[config.mk]
export PLATFORM = asap7
export DESIGN_NAME = flag_unit_flat
export DESIGN_NICKNAME = d
export VERILOG_FILES = /design/src/rtl/flag_unit_if.sv /design/src/rtl/flag_unit.sv /design/src/flat_wrapper.sv
export SDC_FILE = /design/constraint.sdc
export NUM_CORES = 1
export LEC_CHECK = 0
export ABC_AREA = 1
export BUFFER_PORTS_ARGS = -buffer_cell BUFx3_ASAP7_75t_R
export CAP_MARGIN = 20
export CORE_ASPECT_RATIO = 0.75
export CORE_MARGIN = 1.5
export CORE_UTILIZATION = 25
export CORNER = TC
export DETAILED_ROUTE_END_ITERATION = 7
export GPL_ROUTABILITY_DRIVEN = 1
export HOLD_SLACK_MARGIN = 10.0
export PLACE_DENSITY = 0.58
export RECOVER_POWER = 100
export SLEW_MARGIN = 25
export SYNTH_ARGS = -nofsm -noshare
export SYNTH_HDL_FRONTEND = slang
export SYNTH_SLANG_ARGS = --single-unit
export TNS_END_PERCENT = 50
[constraint.sdc]
# times in ps, capacitances in fF
create_clock -name clk -period 330 [get_ports clk]
set_clock_uncertainty 15 [all_clocks]
set_input_delay 33 -clock clk [delete_from_list [all_inputs] [get_ports clk]]
set_output_delay 33 -clock clk [all_outputs]
set_load 3 [all_outputs]
[src/rtl/flag_unit_if.sv]
// flag_unit_if: EX-stage flag producer bus between the pipeline (master)
// and the flag unit (slave). Carries the EX instruction and ALU result in,
// and the flag register, branch flags, hazard and overflow count out.
interface flag_unit_if #(
  parameter int DATA_W = 16,
  parameter int CNT_W  = 8
);
  logic              ex_valid;
  logic [3:0]        ex_opcode;
  logic [DATA_W-1:0] alu_result;
  logic              alu_ovfl;
  logic              stall;
  logic              flush;
  logic              ovf_cnt_clr;
  logic [2:0]        flags;
  logic [2:0]        flags_q;
  logic              flag_hazard;
  logic [CNT_W-1:0]  ovf_cnt;

  modport master (
    output ex_valid, ex_opcode, alu_result, alu_ovfl, stall, flush, ovf_cnt_clr,
    input  flags, flags_q, flag_hazard, ovf_cnt
  );

  modport slave (
    input  ex_valid, ex_opcode, alu_result, alu_ovfl, stall, flush, ovf_cnt_clr,
    output flags, flags_q, flag_hazard, ovf_cnt
  );
endinterface

[src/rtl/flag_unit.sv]
// flag_unit: derives N/V/Z from committed ALU results, holds the
// architectural flag register [N, V, Z], drives the branch-evaluator flags
// and decode hazard, and counts committed signed overflows (saturating).
// Optional feature macro: FLAG_BYPASS_EN (forward next-flag value onto
// flags while the EX instruction sets flags; hazard tied low).
module flag_unit #(
  parameter int DATA_W = 16,
  parameter int CNT_W  = 8
) (
  input  logic         clk,
  input  logic         rst,
  flag_unit_if.slave   bus
);

  localparam logic [3:0] OP_ADD = 4'b0000;
  localparam logic [3:0] OP_SUB = 4'b0001;
  localparam logic [3:0] OP_XOR = 4'b0010;
  localparam logic [3:0] OP_SLL = 4'b0100;
  localparam logic [3:0] OP_SRA = 4'b0101;
  localparam logic [3:0] OP_ROR = 4'b0110;

  // ADD/SUB rewrite all three flags
  function automatic logic is_full_op(input logic [3:0] op);
    return (op == OP_ADD) || (op == OP_SUB);
  endfunction

  // Logic/shift ops only rewrite Z
  function automatic logic is_zonly_op(input logic [3:0] op);
    return (op == OP_XOR) || (op == OP_SLL) || (op == OP_SRA) || (op == OP_ROR);
  endfunction

  // Increment that sticks at all-ones
  function automatic logic [CNT_W-1:0] sat_inc(input logic [CNT_W-1:0] c);
    return (&c) ? c : c + CNT_W'(1);
  endfunction

  logic [2:0]       nvz_q, nvz_d;
  logic [CNT_W-1:0] cnt_q, cnt_d;
  logic [2:0]       nvz_next;
  logic             full_op, zonly_op, sets, commit;
  logic             res_zero, res_neg;

  // Classify the EX instruction and form the candidate flag value
  always_comb begin
    full_op  = is_full_op(bus.ex_opcode);
    zonly_op = is_zonly_op(bus.ex_opcode);
    sets     = bus.ex_valid && !bus.flush && (full_op || zonly_op);
    commit   = sets && !bus.stall;
    res_zero = (bus.alu_result == '0);
    res_neg  = bus.alu_result[DATA_W-1];
    if (full_op) begin
      nvz_next = {res_neg, bus.alu_ovfl, res_zero};
    end else begin
      nvz_next = {nvz_q[2], nvz_q[1], res_zero};
    end
  end

  // Next state of the flag register and overflow counter
  always_comb begin
    nvz_d = nvz_q;
    cnt_d = cnt_q;
    if (commit) begin
      nvz_d = nvz_next;
    end
    if (bus.ovf_cnt_clr) begin
      cnt_d = '0;
    end else if (commit && full_op && bus.alu_ovfl) begin
      cnt_d = sat_inc(cnt_q);
    end
  end

  // State registers, cleared immediately by reset
  always_ff @(posedge clk or posedge rst) begin
    if (rst) begin
      nvz_q <= 3'b000;
      cnt_q <= '0;
    end else begin
      nvz_q <= nvz_d;
      cnt_q <= cnt_d;
    end
  end

  assign bus.flags_q = nvz_q;
  assign bus.ovf_cnt = cnt_q;

  // Outputs to decode: reset masks any EX instruction so both read idle
`ifdef FLAG_BYPASS_EN
  assign bus.flags       = (sets && !rst) ? nvz_next : nvz_q;
  assign bus.flag_hazard = 1'b0;
`else
  assign bus.flags       = nvz_q;
  assign bus.flag_hazard = sets && !rst;
`endif

endmodule

[src/flat_wrapper.sv]
// flat-port wrapper written by rule: the top's interface ports become plain ports
module flag_unit_flat 
#(
  parameter int DATA_W = 16,
  parameter int CNT_W  = 8
)
  (clk, rst, bus_ex_valid, bus_ex_opcode, bus_alu_result, bus_alu_ovfl, bus_stall, bus_flush, bus_ovf_cnt_clr, bus_flags, bus_flags_q, bus_flag_hazard, bus_ovf_cnt);
  flag_unit_if #(.DATA_W(DATA_W), .CNT_W(CNT_W)) bus_i ();
  input  logic clk;
  input  logic rst;
  input wire logic [$bits(bus_i.ex_valid)-1:0] bus_ex_valid;
  input wire logic [$bits(bus_i.ex_opcode)-1:0] bus_ex_opcode;
  input wire logic [$bits(bus_i.alu_result)-1:0] bus_alu_result;
  input wire logic [$bits(bus_i.alu_ovfl)-1:0] bus_alu_ovfl;
  input wire logic [$bits(bus_i.stall)-1:0] bus_stall;
  input wire logic [$bits(bus_i.flush)-1:0] bus_flush;
  input wire logic [$bits(bus_i.ovf_cnt_clr)-1:0] bus_ovf_cnt_clr;
  output wire logic [$bits(bus_i.flags)-1:0] bus_flags;
  output wire logic [$bits(bus_i.flags_q)-1:0] bus_flags_q;
  output wire logic [$bits(bus_i.flag_hazard)-1:0] bus_flag_hazard;
  output wire logic [$bits(bus_i.ovf_cnt)-1:0] bus_ovf_cnt;
  assign bus_i.ex_valid = bus_ex_valid;
  assign bus_i.ex_opcode = bus_ex_opcode;
  assign bus_i.alu_result = bus_alu_result;
  assign bus_i.alu_ovfl = bus_alu_ovfl;
  assign bus_i.stall = bus_stall;
  assign bus_i.flush = bus_flush;
  assign bus_i.ovf_cnt_clr = bus_ovf_cnt_clr;
  assign bus_flags = bus_i.flags;
  assign bus_flags_q = bus_i.flags_q;
  assign bus_flag_hazard = bus_i.flag_hazard;
  assign bus_ovf_cnt = bus_i.ovf_cnt;
  flag_unit #(.DATA_W(DATA_W), .CNT_W(CNT_W)) u_core (.clk(clk), .rst(rst), .bus(bus_i));
endmodule
==> results of run 1 <==
## per-stage QoR
step | instance area (µm²) | util
finish | 18.7 | 0.356
global route | 18.7 | 0.356
global placement | 18.6 | 0.354
detailed placement | 18.6 | 0.354
floorplan | 14.0 | -
CTS | 19.2 | 0.365
## logic make-up (layout without fill, tap and decap cells)
kind of cell,after synthesis,in the layout
AO/OA/AOI/OAI,10,10
XOR/XNOR,5,5
buffers and inverters,24,70
flip-flops,11,11
other,1,11
AND/OR/NAND/NOR,49,49
## worst max-delay path by stage
stage	startpoint	end	slack (ps)
2_1_floorplan	u_core.bus.ovf_cnt[0]$_DFFE_PP0P_	u_core.bus.ovf_cnt[4]$_DFFE_PP0P_	56
4_1_cts	u_core.bus.ovf_cnt[0]$_DFFE_PP0P_	u_core.bus.ovf_cnt[4]$_DFFE_PP0P_	38
3_5_place_dp	u_core.bus.ovf_cnt[0]$_DFFE_PP0P_	u_core.bus.ovf_cnt[4]$_DFFE_PP0P_	40
3_3_place_gp	u_core.bus.ovf_cnt[0]$_DFFE_PP0P_	u_core.bus.ovf_cnt[5]$_DFFE_PP0P_	43
5_1_grt	u_core.bus.ovf_cnt[0]$_DFFE_PP0P_	u_core.bus.ovf_cnt[0]$_DFFE_PP0P_	16
6_report	u_core.bus.ovf_cnt[0]$_DFFE_PP0P_	u_core.bus.ovf_cnt[0]$_DFFE_PP0P_	28
## registers in the layout, summed over array words and instances (netlist names)
name and count:
u_core.bus.ovf_cnt 8, u_core.bus.flags 3
## where the power goes
part / leakage, µW / internal, µW / switching, µW
clock: 0.000273 / 12.3 / 13.2
sequential: 0.00157 / 24.2 / 0.428
combinational: 0.0124 / 10.8 / 12.2
total: 0.0142 / 47.3 / 25.9
## Yosys cell counts
| master | n | share of area |
|---|---|---|
| INVx1 | 16 | 0.052 |
| NAND2x1 | 12 | 0.077 |
| DFFASRHQNx1 | 11 | 0.31 |
| NOR2x1 | 8 | 0.052 |
| NAND3x1 | 6 | 0.071 |
| NAND2x2 | 5 | 0.054 |
| OR4x1 | 5 | 0.038 |
| XOR2x2 | 5 | 0.059 |
| AOI21x1 | 4 | 0.034 |
| BUFx2 | 4 | 0.021 |
| INVx2 | 4 | 0.017 |
| NOR3x1 | 3 | 0.035 |
| OAI21x1 | 3 | 0.026 |
| AND2x2 | 2 | 0.013 |
| AND3x1 | 2 | 0.013 |
| AO21x1 | 2 | 0.013 |
| NAND3x2 | 2 | 0.043 |
| NOR2x2 | 2 | 0.021 |
| NOR3x2 | 2 | 0.043 |
| OA21x2 | 1 | 0.0075 |
| TIEHIx1 | 1 | 0.0032 |
## what timing repair did
action,4_1_cts,5_1_grt
endpoints found under the setup margin,0,0
hold buffers,4,1
endpoints found under the hold margin,16,1
## critical path, cell delays in order (launching register included)
cell	delay [ps]
DFFASRHQNx1	78
NOR2x1	36
NAND2x2	27
NOR3x1	31
NAND3x2	37
NAND2x2	21
AND2x2	31
NOR2x2	10
## layer usage
layer | GRT usage | up-vias | share of wire
M7 | 0 | - | 0
M6 | 0 | 0 | 0
M5 | 0.0310 | 0 | 0.17
M4 | 0.0128 | 43 | 0.048
M3 | 0.0655 | 56 | 0.45
M2 | 0.0601 | 515 | 0.33
M1 | - | 408 | -
## layout make-up
type                    instances  area [µm²]  area share
inverters                      20       0.875      0.0467
tie cells                      11       0.481      0.0257
clock buffers                   4       0.292      0.0156
multi-input cells              64        7.81       0.417
repair buffers                 46        3.75       0.200
flip-flops and latches         11        4.17       0.223
well taps                      46        1.34      0.0717
==> flow_summary.yaml, run 1 <==
clock_tree:
  cts_tree: "built"
  htreeDepth: 1
  clock_path_buffers: 2
  clk_pin_slew_ps: 21
  clk_root_buffer_cell: "BUFx2"
  clk_latency_ps: 40
  cts_setup_buffers: 0
  cts_buffers: 3
  post_cts_resized: 0
  cts.sinks: 11
hold_path:
  hold_depth: 3
  hold_class: "in -> reg"
  hp-start: "bus_ovf_cnt_clr"
  hold_end: "u_core.bus.ovf_cnt[3]$_DFFE_PP0P_"
worst_setup_path:
  rrSetupSlack_ps: 28
  endpoint_kind: "flop"
  start_kind: "flop"
  reg2reg_to: "u_core.bus.ovf_cnt[0]$_DFFE_PP0P_"
  reg2reg_depth: 7
  required_ps: 340
  crit_fanout: 5
  cp.arrival_ps: 313
  reg2reg_from: "u_core.bus.ovf_cnt[0]$_DFFE_PP0P_"
  path_class: "reg -> reg"
synthesis:
  synth_area_per_cell_um2: 0.136
  yosys.area_share.simple: 0.460
  syn_inst: 100
  synth.distinct_cells: 21
  synth_compound_area_frac: 0.0806
  synth_xor_area_frac: 0.0591
  ys_seq_area_frac: 0.307
  synth_comb_area_leader: "simple AND/OR/NAND/NOR gates"
  syn_area_um2: 13.6
  synth_fa_ha_area_frac: 0
  synth_seq_cells: 11
  yosys_warnings: 1
layout:
  stdcell_count: 202
  fill_cells: 285
  final_cell_mix: "BUFx3 (27), BUFx2 (23), INVx1 (20)"
  syn2layout_area_growth_pct: 37.9
  fin_nets: 184
  diodes: 0
  layout_commonest_cell: "BUFx3"
  drive_gt1_frac: 0.423
global_route:
  grt_max_degree: 13
  grt_pass1_vias: 1078
  overflow: 0
  grtUsageTotal: 0.0342
  grt_pass1_wl_um: 469
die:
  rows: 23
  start_util: 0.258
  io_pins: 42
  dieArea_um2: 108
  die_w_um: 11.5
  core_um2: 52.6
  fp.dieH_um: 9.38
pwr:
  p_per_area_mw_per_mm2: 3910
  ir_drop_mv: 1.61
  finalPower_uw: 73.2
  p_leak_uw: 0.0142
timing:
  finalCritPeriodShare: 0.917
  slew_headroom: 0.681
  hold_viol: 0
  max_slew.worst_pin.slew_ps: 102
  post-route-min-period_ps: 302
  setup_slack_ps: 27.5
  final-max-slew-violation-count: 0
  grt_setup_unrepaired: "false"
  whs_ps: 11.1
  setup_viol: 0
  setup_tns_ps: 0
  max_freq_ghz: 3.31
run_status:
  outcome: "complete, no violations"
route:
  final_antenna_net_count: 0
  avgViaCountPerCell: 5.06
  dr.pass1.iters: 3
  avgRoutedWirePerCell_um: 1.44
  dr_total_vias: 1022
  route.m4.wl_um: 14
  routed_wirelength_um: 290
  drt_iter0_markers: 25
  drc_errors: 0
  detail_route.wirelength.m2_um: 96
  wl_m3_um: 130
placed_design:
  dp.cells: 193
  hpwl_um: 256
  io_buffers: 41
  place_congestion: 0.495
  pre_cts_ws_ps: 40.3
flow_run:
  drv_cap: 0
No activity file was read; power rests on OpenSTA's default activity.
==> run 2: changes to the inputs <==
- REMOVE_ABC_BUFFERS: unset -> 1
==> flow_summary.yaml, run 2 (synthesized netlist as in run 1, its figures left out) <==
clock_tree:
  clk_root_buffer_cell: "BUFx2"
  cts.sinks: 11
  cts_tree: "built"
  clock_path_buffers: 2
  htreeDepth: 1
  cts_buffers: 3
  clk_pin_slew_ps: 20
  cts_setup_buffers: 0
  clk_latency_ps: 41
worst_setup_path:
  start_kind: "flop"
  required_ps: 340
  cp_common_cell: "NAND2x2"
  cp.arrival_ps: 312
  slowest_delay_ps: 78
  endpoint_kind: "flop"
  worst-path-buf-inv: 0
  path_delay_family: "simple AND/OR/NAND/NOR gates"
  crit_fanout: 5
  crit_slowest_cell: "DFFASRHQNx1"
  path_cells: "NOR2x1 -> NAND2x2 -> NOR3x1 -> NAND3x2 -> NAND2x2 -> AND2x2 -> NOR2x2"
  path_class: "reg -> reg"
die:
  io_pins: 42
  start_util: 0.258
  rows: 23
  die_w_um: 11.5
  fp.dieH_um: 9.38
  dieArea_um2: 108
  core_um2: 52.6
global_route:
  grt_pass1_wl_um: 478
  grtUsageTotal: 0.0350
  grt_pass1_vias: 1064
  grt_max_degree: 13
  overflow: 0
timing:
  post-route-min-period_ps: 302
  grt_setup_unrepaired: "false"
  finalCritPeriodShare: 0.915
  setup_tns_ps: 0
  slew_headroom: 0.662
  max_slew.worst_pin.slew_ps: 108
  hold_viol: 0
  max_freq_ghz: 3.31
  setup_viol: 0
  final-max-slew-violation-count: 0
layout:
  largest_reg_flops: 8
  final_cell_mix: "BUFx3 (27), BUFx2 (24), INVx1 (20)"
  diodes: 0
  layout_commonest_cell: "BUFx3"
  drive_gt1_frac: 0.427
  fin_nets: 185
  syn2layout_area_growth_pct: 38.5
  fill_cells: 279
  stdcell_count: 203
pwr:
  power_frac_seq: 0.335
  clkPwrFrac: 0.348
  swShare: 0.354
  combPwrFrac: 0.318
  p_per_area_mw_per_mm2: 3910
  p_switching_uw: 26.0
  p_int_uw: 47.4
  ir_drop_mv: 1.38
  p_leak_uw: 0.0143
route:
  avgRoutedWirePerCell_um: 1.48
  routed_wirelength_um: 300
  dr.pass1.iters: 2
  avgViaCountPerCell: 5.13
  final_antenna_net_count: 0
  drc_errors: 0
  drt_iter0_markers: 9
  dr_total_vias: 1041
placed_design:
  dp.cells: 193
  place_congestion: 0.512
  hpwl_um: 262
  io_buffers: 41
run_status:
  outcome: "complete, no violations"
flow_run:
  drv_cap: 0
hold_path:
  hold_class: "in -> reg"
run 2: changes by cell type in the layout (fill, tap and decap cells not counted):
cell | previous run | this run
BUFx2 | 23 | 24
run 2: cell type report:
cell class,count,area (µm²),area share
Clock buffer,4,0.292,0.0155
Inverter,20,0.875,0.0465
Multi-Input combinational cell,64,7.81,0.416
Sequential cell,11,4.17,0.222
Tap cell,46,1.34,0.0714
Tie cell,11,0.481,0.0256
Timing Repair Buffer,47,3.82,0.203
run 2: worst register-to-register path: stages (launching register included):
cell	delay, ps
DFFASRHQNx1	78
NOR2x1	37
NAND2x2	28
NOR3x1	31
NAND3x2	37
NAND2x2	21
AND2x2	31
NOR2x2	10
run 2: repair_timing:
item | CTS | global route
setup endpoints to repair | 0 | 0
resized for setup | 0 | 0
endpoints found under the hold margin | 16 | 0
hold buffers | 6 | 0
run 2: routing by layer:
metal	track usage	wire, µm
M2	0.0647	105
M3	0.0618	127
M4	0.0139	15
M5	0.0345	51
M6	0	0
M7	0	0
run 2: final timing paths:
path / startpoint / endpoint / slack [ps] / cells past startpoint
worst max register to register: u_core.bus.ovf_cnt[0]$_DFFE_PP0P_ / u_core.bus.ovf_cnt[0]$_DFFE_PP0P_ / 28 / 7
worst max-delay path: u_core.bus.ovf_cnt[0]$_DFFE_PP0P_ / u_core.bus.ovf_cnt[0]$_DFFE_PP0P_ / 28 / 7
worst min-delay path: bus_alu_result[11] / u_core.bus.flags[0]$_DFFE_PP0P_ / 11 / 4
worst min register to register: u_core.bus.flags[1]$_DFFE_PP0P_ / u_core.bus.flags[1]$_DFFE_PP0P_ / 57 / 2
min in group asynchronous: rst / u_core.bus.ovf_cnt[1]$_DFFE_PP0P_ / 15 / 3
max in group asynchronous: rst / u_core.bus.ovf_cnt[6]$_DFFE_PP0P_ / 261 / 3
run 2: power by group through the flow:
stage	clock [µW]	sequential [µW]	combinational, µW
floorplan	0	25.2	10.6
CTS	26.6	24.6	25.1
global route	27.8	24.7	24.5
detailed placement	0	25.3	23.8
global placement	0	25.3	23.8
finish	25.5	24.6	23.3
run 2: stage by stage:
step           utilization  area [µm²]  power (µW)  hold slack (ps)  setup slack [ps]
4_1_cts              0.368        19.4        76.3             10.1              37.8
3_3_place_gp         0.354        18.6        49.1             42.0              43.9
2_1_floorplan            -        13.7        35.9             12.6              56.0
5_1_grt              0.357        18.8        77.0             10.6              17.2
6_report             0.357        18.8        73.5             11.2              28.1
3_5_place_dp         0.354        18.6        49.1             42.1              39.0
